--- config.mk ---
export PLATFORM = asap7
export DESIGN_NAME = clk_div_prog
export DESIGN_NICKNAME = d
export VERILOG_FILES = /design/src/rtl/clk_div_prog.sv
export SDC_FILE = /design/constraint.sdc
export NUM_CORES = 1
export LEC_CHECK = 0
export ABC_AREA = 0
export CAP_MARGIN = 10
export CORE_AREA = 0.5 0.5 8.6 14.7
export CORNER = TC
export CTS_CLUSTER_SIZE = 28
export DETAILED_ROUTE_END_ITERATION = 10
export DIE_AREA = 0 0 9.1 15.2
export DONT_BUFFER_PORTS = 1
export PLACE_DENSITY = 0.37
export SYNTH_ARGS = -nofsm -noshare
export SYNTH_HDL_FRONTEND = slang
export SYNTH_SLANG_ARGS = --single-unit
export TNS_END_PERCENT = 5
--- constraint.sdc ---
# times in ps, capacitances in fF
create_clock -name clk -period 400 [get_ports clk]
set_input_delay 40 -clock clk [delete_from_list [all_inputs] [get_ports clk]]
set_output_delay 40 -clock clk [all_outputs]
set_load 1 [all_outputs]
--- src/rtl/clk_div_prog.sv ---
// Runtime-programmable clock divider with 50% duty for even and odd divisors.
// Divisor and enable changes are applied only at period boundaries.
module clk_div_prog #(
  parameter int unsigned WIDTH       = 8,
  parameter int unsigned DEFAULT_DIV = 9
) (
  input  logic             clk,
  input  logic             rst,
  input  logic             en,
  input  logic [WIDTH-1:0] div_in,
  input  logic             div_load,
  output logic             div_ack,
  output logic [WIDTH-1:0] div_cur,
  output logic             tick,
  output logic             clk_out
);

  localparam logic [WIDTH-1:0] ONE     = WIDTH'(1);
  localparam logic [WIDTH-1:0] DIV_RST = WIDTH'(DEFAULT_DIV);

  typedef enum logic {IDLE = 1'b0, RUN = 1'b1} state_e;

  state_e           state_q, state_d;
  logic [WIDTH-1:0] cnt_q, cnt_d;
  logic [WIDTH-1:0] d_act_q, d_act_d;
  logic [WIDTH-1:0] pend_q, pend_d;
  logic             pend_v_q, pend_v_d;
  logic             clk_pos_q, clk_pos_d;
  logic             clk_neg_q;
  logic             tick_q, tick_d;
  logic             div_ack_q, div_ack_d;

  logic [WIDTH-1:0] d_eff, h_cur, d_new, d_new_eff, cnt_inc;
  logic             boundary;

  // Divisor 0 aliases 1; d_new is the divisor governing a period started now.
  always_comb begin
    d_eff     = (d_act_q == '0) ? ONE : d_act_q;
    h_cur     = d_eff >> 1;
    d_new     = pend_v_q ? pend_q : d_act_q;
    d_new_eff = (d_new == '0) ? ONE : d_new;
    cnt_inc   = cnt_q + ONE;
    boundary  = (state_q == IDLE) || (cnt_q == d_eff - ONE);
  end

  // State register
  always_ff @(posedge clk or posedge rst) begin
    if (rst) begin
      state_q   <= IDLE;
      cnt_q     <= '0;
      d_act_q   <= DIV_RST;
      pend_q    <= '0;
      pend_v_q  <= 1'b0;
      clk_pos_q <= 1'b0;
      tick_q    <= 1'b0;
      div_ack_q <= 1'b0;
    end else begin
      state_q   <= state_d;
      cnt_q     <= cnt_d;
      d_act_q   <= d_act_d;
      pend_q    <= pend_d;
      pend_v_q  <= pend_v_d;
      clk_pos_q <= clk_pos_d;
      tick_q    <= tick_d;
      div_ack_q <= div_ack_d;
    end
  end

  // Half-cycle delayed copy used to stretch odd-divisor high phases
  always_ff @(negedge clk or posedge rst) begin
    if (rst) clk_neg_q <= 1'b0;
    else     clk_neg_q <= clk_pos_q;
  end

  // Next-state: phase counter, divisor application and pending capture
  always_comb begin
    state_d  = state_q;
    cnt_d    = cnt_q;
    d_act_d  = d_act_q;
    pend_d   = pend_q;
    pend_v_d = pend_v_q;
    if (boundary) begin
      cnt_d   = '0;
      state_d = en ? RUN : IDLE;
      if (pend_v_q) begin
        d_act_d  = pend_q;
        pend_v_d = 1'b0;
      end
    end else begin
      cnt_d = cnt_inc;
    end
    // A load on a boundary edge is held for the following boundary
    if (div_load) begin
      pend_d   = div_in;
      pend_v_d = 1'b1;
    end
  end

  // Registered output next values
  always_comb begin
    tick_d    = 1'b0;
    div_ack_d = 1'b0;
    clk_pos_d = 1'b0;
    if (boundary) begin
      div_ack_d = pend_v_q;
      tick_d    = en;
      clk_pos_d = en && (d_new_eff > ONE);
    end else begin
      clk_pos_d = cnt_inc < h_cur;
    end
  end

  // Divided clock select: bypass for D==1, half-cycle stretch for odd D
  always_comb begin
    clk_out = 1'b0;
    if (state_q == RUN) begin
      if (d_eff == ONE)  clk_out = clk;
      else if (d_eff[0]) clk_out = clk_pos_q | clk_neg_q;
      else               clk_out = clk_pos_q;
    end
  end

  assign div_ack = div_ack_q;
  assign div_cur = d_act_q;
  assign tick    = tick_q;

endmodule
--- asap7_excerpts/config.mk ---
# Excerpt of asap7/config.mk
# The design's config.mk overrides what is set with ?=.
export DONT_USE_CELLS          = *x1p*_ASAP7* *xp*_ASAP7*
export DONT_USE_CELLS          += SDF* ICG*
export MIN_ROUTING_LAYER       ?= M2
export MIN_CLK_ROUTING_LAYER   ?= M4
export MAX_ROUTING_LAYER       ?= M7
--- asap7_excerpts/tech.lef ---
# Excerpt of asap7/lef/asap7_tech_1x_201209.lef
LAYER M2
  TYPE ROUTING ;
  DIRECTION HORIZONTAL ;
  WIDTH 0.018 ;
  PITCH 0.045 0.036 ;
END M2
LAYER M3
  TYPE ROUTING ;
  DIRECTION VERTICAL ;
  PITCH 0.036 ;
  WIDTH 0.018 ;
END M3
LAYER M4
  TYPE ROUTING ;
  DIRECTION HORIZONTAL ;
  PITCH 0.048 ;
  WIDTH 0.024 ;
END M4
LAYER M5
  TYPE ROUTING ;
  DIRECTION VERTICAL ;
  PITCH 0.048 ;
  WIDTH 0.024 ;
END M5
LAYER M6
  TYPE ROUTING ;
  DIRECTION HORIZONTAL ;
  PITCH 0.064 ;
  WIDTH 0.032 ;
END M6
LAYER M7
  TYPE ROUTING ;
  DIRECTION VERTICAL ;
  PITCH 0.064 ;
  WIDTH 0.032 ;
  TYPE ROUTING ;
  DIRECTION VERTICAL ;
END M7
# Excerpt of asap7/lef/asap7sc7p5t_28_R_1x_220121a.lef
SITE asap7sc7p5t
  CLASS CORE ;
  SIZE 0.054 BY 0.270 ;
END asap7sc7p5t
--- asap7_excerpts/setRC.tcl ---
# Excerpt of asap7/setRC.tcl
# Resistance in kohm and capacitance in fF, per um of wire. Final timing uses extracted values instead.
set_layer_rc -layer M2 -resistance 4.62311E-02 -capacitance 1.84542E-01
set_layer_rc -layer M3 -resistance 3.63251E-02 -capacitance 1.53955E-01
set_layer_rc -layer M4 -resistance 2.03083E-02 -capacitance 1.89434E-01
set_layer_rc -layer M5 -resistance 1.93005E-02 -capacitance 1.71593E-01
set_layer_rc -layer M6 -resistance 1.18619E-02 -capacitance 1.76146E-01
set_layer_rc -layer M7 -resistance 1.25311E-02 -capacitance 1.47030E-01
set_wire_rc -signal -resistance 3.23151E-02 -capacitance 1.73323E-01
set_wire_rc -clock -resistance 5.13971E-02 -capacitance 1.44549E-01
--- asap7_excerpts/cells.lib ---
/* Excerpt of the cell library that the flow read, with its values unchanged. It holds, for a
   selection of cell families, the type with the most total area after synthesis of run 1. The
   tables are samples, cut to their first index points. Units and nominal conditions, the same in
   each file, are given once. Other cells, attributes and tables are omitted. */
/* asap7/lib/NLDM/asap7sc7p5t_AO_RVT_TT_nldm_211120.lib.gz */
library (asap7sc7p5t_AO_RVT_TT_nldm_211120) {
  delay_model : table_lookup;
  capacitive_load_unit (1,ff);
  leakage_power_unit : "1pW";
  time_unit : "1ps";
  voltage_unit : "1V";
  nom_temperature : 25;
  nom_voltage : 0.7;
  operating_conditions (PVT_0P7V_25C) {
    process : 1;
    temperature : 25;
    voltage : 0.7;
  }
  cell (AOI21x1_ASAP7_75t_R) {
    area : 0.11664;
    leakage_power () {
      value : 126.959;
    }
    pin (Y) {
      direction : output;
      function : "(!A1 * !B) + (!A2 * !B)";
      max_capacitance : 23.04;
    }
    pin (A1) {
      direction : input;
      capacitance : 1.11252;
    }
    pin (A2) {
      direction : input;
      capacitance : 0.963289;
    }
    pin (B) {
      direction : input;
      capacitance : 1.13437;
    }
  }
}
/* asap7/lib/NLDM/asap7sc7p5t_OA_RVT_TT_nldm_211120.lib.gz */
library (asap7sc7p5t_OA_RVT_TT_nldm_211120) {
  power_lut_template (power_template_7x7_x1) {
    variable_1 : input_transition_time;
    variable_2 : total_output_net_capacitance;
  }
  cell (OA21x2_ASAP7_75t_R) {
    area : 0.10206;
    leakage_power () {
      value : 177.822;
    }
    pin (Y) {
      direction : output;
      function : "(A1 * B) + (A2 * B)";
      max_capacitance : 92.16;
      internal_power () {
        related_pin : "B";
        when : "(!A1 * A2)";
        rise_power (power_template_7x7_x1) {
          index_1 ("5, 10");
          index_2 ("1.44, 2.88, 5.76");
          values ( \
            "0.171632, 0.179926, 0.188341", \
            "0.167973, 0.176017, 0.184647" \
          );
        }
      }
    }
    pin (A1) {
      direction : input;
      capacitance : 0.554684;
    }
    pin (A2) {
      direction : input;
      capacitance : 0.584891;
    }
    pin (B) {
      direction : input;
      capacitance : 0.572654;
    }
  }
}
/* asap7/lib/NLDM/asap7sc7p5t_SEQ_RVT_TT_nldm_220123.lib */
library (asap7sc7p5t_SEQ_RVT_TT_nldm_220123) {
  power_lut_template (passive_power_template_7x1) {
    variable_1 : input_transition_time;
  }
  cell (DFFASRHQNx1_ASAP7_75t_R) {
    area : 0.37908;
    leakage_power () {
      value : 288.555;
    }
    pin (QN) {
      direction : output;
      function : "IQN";
      max_capacitance : 46.08;
    }
    pin (CLK) {
      direction : input;
      capacitance : 0.462899;
      internal_power () {
        when : "(!D * !RESETN * !SETN * !QN)";
        rise_power (passive_power_template_7x1) {
          index_1 ("5, 10");
          values ( \
            "0.267014, 0.264108" \
          );
        }
      }
    }
    pin (D) {
      direction : input;
      capacitance : 0.561679;
    }
    pin (RESETN) {
      direction : input;
      capacitance : 0.73979;
    }
    pin (SETN) {
      direction : input;
      capacitance : 1.07945;
    }
    ff (IQN,IQNN) {
      clear : "!SETN";
      clocked_on : "CLK";
      next_state : "!D";
      preset : "!RESETN";
    }
  }
}
/* asap7/lib/NLDM/asap7sc7p5t_SIMPLE_RVT_TT_nldm_211120.lib.gz */
library (asap7sc7p5t_SIMPLE_RVT_TT_nldm_211120) {
  cell (NAND2x1_ASAP7_75t_R) {
    area : 0.08748;
    leakage_power () {
      value : 91.2355;
    }
    pin (Y) {
      direction : output;
      function : "(!A) + (!B)";
      max_capacitance : 46.08;
    }
    pin (A) {
      direction : input;
      capacitance : 0.990183;
    }
    pin (B) {
      direction : input;
      capacitance : 0.990331;
    }
  }
  cell (XNOR2x2_ASAP7_75t_R) {
    area : 0.16038;
    leakage_power () {
      value : 236.537;
    }
    pin (Y) {
      direction : output;
      function : "(A * B) + (!A * !B)";
      max_capacitance : 92.16;
    }
    pin (A) {
      direction : input;
      capacitance : 0.972655;
    }
    pin (B) {
      direction : input;
      capacitance : 0.940348;
    }
  }
}
# Cells and area after synthesis of run 1, for the excerpt's cell types
# synth_cell_usage
cell,n,total_area_um2
DFFASRHQNx1,30,11.372
OA21x2,18,1.837
XNOR2x2,10,1.604
NAND2x1,15,1.312
AOI21x1,9,1.050
types not in the excerpt (25),107,10.337
total,189,27.512

==> results of run 1 <==
worst register-to-register path: cells and delay by family (launching register included):
kind             cells  stage delay (ps)
AO/OA/AOI/OAI        5              160
flip-flops           1               80
AND/OR/NAND/NOR      2               87
flip-flops by register name, summed over array words and instances (netlist names):
name and count:
clk_neg_q 1, state_q 1, div_cur 8, div_ack 1, pend_v_q 1, pend_q 8, clk_pos_q 1, tick 1
cnt_q 8
worst min path at each step:
stage	startpoint	end	slack (ps)	cells after the start
final	rst	cnt_q[0]	8	3
after detailed placement	div_load	pend_v_q	46	1
after floorplan	en	state_q	45	2
after global placement	div_load	pend_v_q	46	1
after CTS	div_load	pend_v_q	12	4
after global routing	rst	pend_q[0]	11	3
per-layer routing:
| metal | GRT usage [%] | up-vias | part of all wire [%] |
|---|---|---|---|
| M1 | - | 737 | - |
| M3 | 13.7 | 47 | 59 |
| M7 | 0 | - | 0 |
| M2 | 9.25 | 1016 | 31 |
| M5 | 3.34 | 0 | 4.8 |
| M4 | 1.98 | 25 | 4.7 |
| M6 | 0 | 0 | 0 |
metrics by stage:
stage	total power, mW	util, %	area, um^2	std cells
final	0.537	31.0	35.0	362
after detailed placement	0.445	27.8	31.4	319
after floorplan	0.415	-	28.8	218
after global placement	0.445	27.8	31.4	319
after global routing	0.560	31.0	35.0	362
after CTS	0.544	31.0	35.0	362
kinds of logic (layout without fill, tap and decap cells):
logic type | count (synthesis) | count (layout) | synth area share, %
buf+inv | 36 | 76 | 8.64
xor+xnor | 15 | 15 | 8.74
flops | 30 | 30 | 41.3
compound gates | 49 | 49 | 21.0
simple gates | 58 | 58 | 20.1
other cells | 1 | 30 | 0.159
area by class of cell:
| cell class | count | area, um^2 |
|---|---|---|
| clock buffers | 11 | 1.27 |
| inverters | 21 | 0.933 |
| tie cells | 30 | 1.31 |
| well taps | 104 | 3.03 |
| flip-flops and latches | 30 | 11.4 |
| clock inverters | 1 | 0.0437 |
| repair buffers | 43 | 3.30 |
| fillers | 590 | 78.0 |
| multi-input cells | 122 | 13.7 |
what timing repair did:
item | 4_1_cts | 5_1_grt
hold endpoints to repair | 39 | 0
hold buffers | 32 | 0
setup endpoints to repair | 1 | 1
synthesized netlist by cell type, drive strengths merged:
master     count  share of area [%]
AND2           8                2.5
AND3           6                1.9
AND4           2               0.74
AND5           3                1.3
AO21           8                2.5
AO221          2                1.1
AO31           2                1.7
AOI21          9                3.8
AOI211         1               0.64
BUF           14                5.1
DFFASRHQN     30                 41
INV           22                3.6
NAND2         15                4.8
NAND3          3                1.7
NOR2           6                1.9
NOR3           1               0.58
OA21          18                6.7
OA211          4                1.7
OA31           2                1.6
OAI21          3                1.3
OR2            1               0.32
OR3           10                3.2
OR4            2               0.74
OR5            1               0.42
TIEHI          1               0.16
XNOR2         10                5.8
XOR2           5                2.9
power groups by stage:
stage	registers (mW)	logic (mW)	clock network [mW]
after floorplan	0.148	0.264	0.00283
after global placement	0.164	0.278	0.00283
after detailed placement	0.164	0.278	0.00283
after CTS	0.162	0.285	0.0967
after global routing	0.164	0.296	0.0999
final	0.161	0.282	0.0945
==> out/results.ini, run 1 <==
[worst_setup_path]
critPathBufInv=1
endpoint_kind=primary output
cpPeakStageDelay_ps=54
crit_required_ps=360
cp-endpoint=clk_out
r2r.worst_path.cells=7
critPathMaxFanout=1
path_cells=OA211x2, INVx1, OA211x2
path_class=reg2out
ff2ff_setup_slack_ps=55
r2r_start=div_cur[1]
crit_start=clk_neg_q
crit_top_cell=OA211x2
r2r-end=div_cur[7]
cp.arrival_ps=418
cp_slowest_cell=DFFASRHQNx1
worstSetupStartpointType=flop
cp_top_family=compound AO/OA/AOI/OAI gates
crit_cells=3

[power]
ir_drop_uv=1940
p_leak_nw=22.2
netSwitchingFraction_pct=37.4
power_density_nw_per_um2=15400
internal-power_mw=0.336
pwr-share-seq_pct=29.9
p_comb_share_pct=52.5
p_clk_share_pct=17.6
power.switching_mw=0.201

[logic_synthesis]
avgSynthCellArea_um2=0.146
synth-seq-cells=30
synth_seq_area_share_pct=41.3
yosys.cell_types.count=30
synth.cell_area_um2=27.5
yosys_warnings=1
synth_cells=189

[die]
rows=52
io_pins=23
die_y_um=15.2
die_x_um=9.10
start_util_pct=24.4
die_area_um2=138
placeableCoreArea_um2=113

[global_routing]
grt_pass1_wl_um=923
gr-total-overflow=0
grt_start_max_net_pins=30
grt_pass1_vias=1826
grt_usage_pct=5.89

[sta]
finalWorstSetupSlack_ps=-57.6
worst_clock_skew_ps=16.2
hold_viol_final=0
holdWs_ps=7.78
rsz0062_at_grt=true
tns_ps=-57.6
relSlewSlack_pct=57.5
tightest_slew_ps=136
setup_viol=1
drv_slew=0

[min_path]
hold_path_class=in2async

[flow_run]
drv_cap=0

[route]
wl_per_cell_um=1.65
wl_m4_um=28
drt-pass1-iter-count=4
routed-wl-m3_um=353
vias=1825
routed_wl_um=598
vias_per_cell=5.04
drt_iter0_drc=16
postRouteAntennaNets=0
m2Wirelength_um=187
drc=0

[clock_tree]
tritoncts=built
cts_resized=0
clk_latency_ps=90
path_clk_slew_ps=21
postCtsSetupRepairBufs=0

[layout]
layout_commonest_cell=BUFx2
syn_to_final_growth_pct=27.1
final_cell_mix=BUFx2, DFFASRHQNx1, TIEHIx1
drive_gt1_share_pct=40.7
antenna_cells=0
final_nets=269

[placed_design]
port_buffers=0
place_ws_ps=41.7
dp.final_hpwl_um=448
place.gp.congestion=0.513

[status]
status=complete, but fails checks
violations=negative setup slack

Note: power is estimated with default switching activity, not from simulation.
==> run 2: changes to the inputs <==
CORE_AREA = 0.5 0.5 11.7 10.8   (was 0.5 0.5 8.6 14.7)
DIE_AREA = 0 0 12.2 11.3   (was 0 0 9.1 15.2)
==> run 2 against run 1 <==
The flow still finishes with violations (negative setup slack); clock power fell by 9.3%; sequential power barely moved; critical path depth did not move; core utilization fell by 1.1 points; clock skew fell by 1.8 ps; largest cell class unchanged; largest power group unchanged; highest routed layer unchanged.
==> out/results.ini, run 2 (same netlist as run 1, synthesis figures left out) <==
[worst_setup_path]
cp.arrival_ps=417  ; about the same
r2r_start=div_cur[1]
cp_top_family=compound AO/OA/AOI/OAI gates
crit_start=clk_neg_q
path_class=reg2out
crit_required_ps=360  ; about the same
cpPeakStageDelay_ps=53  ; about the same
critPathMaxFanout=1  ; unchanged
critPathBufInv=1  ; unchanged
r2r.worst_path.cells=7  ; unchanged
ff2ff_setup_slack_ps=53  ; -2 ps
cp_slowest_cell=DFFASRHQNx1
r2r-end=div_cur[5]
endpoint_kind=primary output
worstSetupStartpointType=flop
crit_top_cell=OA211x2
path_cells=OA211x2, INVx1, OA211x2

[route]
m2Wirelength_um=256  ; +37%
postRouteAntennaNets=0  ; unchanged
drt_iter0_drc=47  ; +31
vias_per_cell=5.61  ; +11%
wl_per_cell_um=1.66  ; +0.77%
routed-wl-m3_um=254  ; -28%
routed_wl_um=556  ; -7.0%
drt-pass1-iter-count=2  ; -2
vias=1873  ; +2.6%
wl_m4_um=28  ; unchanged
drc=0  ; unchanged

[global_routing]
grt_usage_pct=5.41  ; -0.48 points
grt_pass1_vias=1811  ; -0.82%
grt_start_max_net_pins=30  ; unchanged
grt_pass1_wl_um=901  ; -2.4%
gr-total-overflow=0  ; unchanged

[sta]
finalWorstSetupSlack_ps=-57.1  ; +0.479 ps
relSlewSlack_pct=59.7  ; +2.2 points
rsz0062_at_grt=true
tightest_slew_ps=129  ; -7.12 ps
drv_slew=0  ; unchanged
holdWs_ps=3.21  ; -4.58 ps
tns_ps=-57.1  ; +0.479 ps
setup_viol=1  ; unchanged
hold_viol_final=0  ; unchanged
worst_clock_skew_ps=14.5  ; -1.78 ps

[power]
internal-power_mw=0.325  ; -3.3%
power_density_nw_per_um2=15500  ; +0.71%
netSwitchingFraction_pct=38.2  ; +0.80 points
p_comb_share_pct=53.4  ; +0.9 points
power.switching_mw=0.201  ; about the same
p_leak_nw=21.9  ; -1.0%
pwr-share-seq_pct=30.3  ; +0.4 points
p_clk_share_pct=16.3  ; -1.3 points
ir_drop_uv=4240  ; +120%

[die]
rows=38  ; -27%
die_y_um=11.3  ; -26%
die_area_um2=138  ; -0.33%
die_x_um=12.2  ; +34%
placeableCoreArea_um2=114  ; +1.0%
io_pins=23  ; unchanged
start_util_pct=24.1  ; -0.25 points

[flow_run]
drv_cap=0  ; unchanged

[clock_tree]
postCtsSetupRepairBufs=0  ; unchanged
clk_latency_ps=90  ; about the same
path_clk_slew_ps=21  ; about the same
tritoncts=built

[placed_design]
place.gp.congestion=0.508  ; -1.1%
dp.final_hpwl_um=403  ; -10%
port_buffers=0  ; unchanged
placed_cells=291  ; -8.8%
place_ws_ps=41.8  ; +0.177 ps

[layout]
antenna_cells=0  ; unchanged
finalNonFillerCells=334  ; -7.7%
final_nets=269  ; unchanged
final_cell_mix=BUFx2, DFFASRHQNx1, TIEHIx1
layout_commonest_cell=BUFx2
syn_to_final_growth_pct=23.7
drive_gt1_share_pct=40.7  ; unchanged

[status]
violations=negative setup slack
status=complete, but fails checks

[min_path]
hold_path_class=in2async

## run 2: cell types whose count changed in the layout (fill, tap and decap cells not counted), sizes merged
cell  before  now
INV       22   24
BUF       54   52
## run 2: cell type report
cell class / instances / area (um^2)
fillers: 566 / 80.1
multi-input cells: 122 / 13.7
flip-flops and latches: 30 / 11.4
repair buffers: 43 / 3.30
well taps: 76 / 2.22
tie cells: 30 / 1.31
clock buffers: 9 / 0.991
inverters: 21 / 0.933
clock inverters: 3 / 0.190
## run 2: routing by layer
metal  part of all wire (%)  vias up  global-route usage, %
M1                        -      737                      -
M7                        0        -                      0
M2                       46     1056                   12.4
M5                      3.1        0                   2.06
M4                      5.0       21                   2.27
M3                       46       59                   9.96
M6                        0        0                      0
## run 2: repair_timing
action                                  4_1_cts  5_1_grt
endpoints found under the setup margin        1        1
resized for setup                             0        0
hold buffers                                 32        0
hold endpoints to repair                     41        0
cloned                                        0        0
## run 2: power groups by stage
stage               Sequential [mW]  Combinational (mW)  Clock, mW
floorplan                     0.148               0.264    0.00283
global placement              0.163               0.277    0.00283
detailed placement            0.163               0.277    0.00283
CTS                           0.160               0.284     0.0883
global route                  0.163               0.297     0.0920
finish                        0.159               0.281     0.0857
## run 2: worst max-delay path by stage
stage / end / cells after the start
after floorplan: clk_out / 3
after global placement: clk_out / 3
after detailed placement: clk_out / 3
after CTS: clk_out / 3
after global routing: clk_out / 3
final: clk_out / 3
## run 2: through the flow
step / total power [mW] / cell area [um^2] / util, %
floorplan: 0.415 / 28.8 / -
global placement: 0.443 / 30.6 / 26.8
detailed placement: 0.442 / 30.6 / 26.8
CTS: 0.532 / 34.0 / 29.8
global route: 0.553 / 34.0 / 29.8
finish: 0.526 / 34.0 / 29.8
## run 2: worst register-to-register path, delay by kind of cell (launching register included)
kind / cells / stage delay (ps)
flops: 1 / 85
compound gates: 4 / 136
simple gates: 2 / 74
xor+xnor: 1 / 35
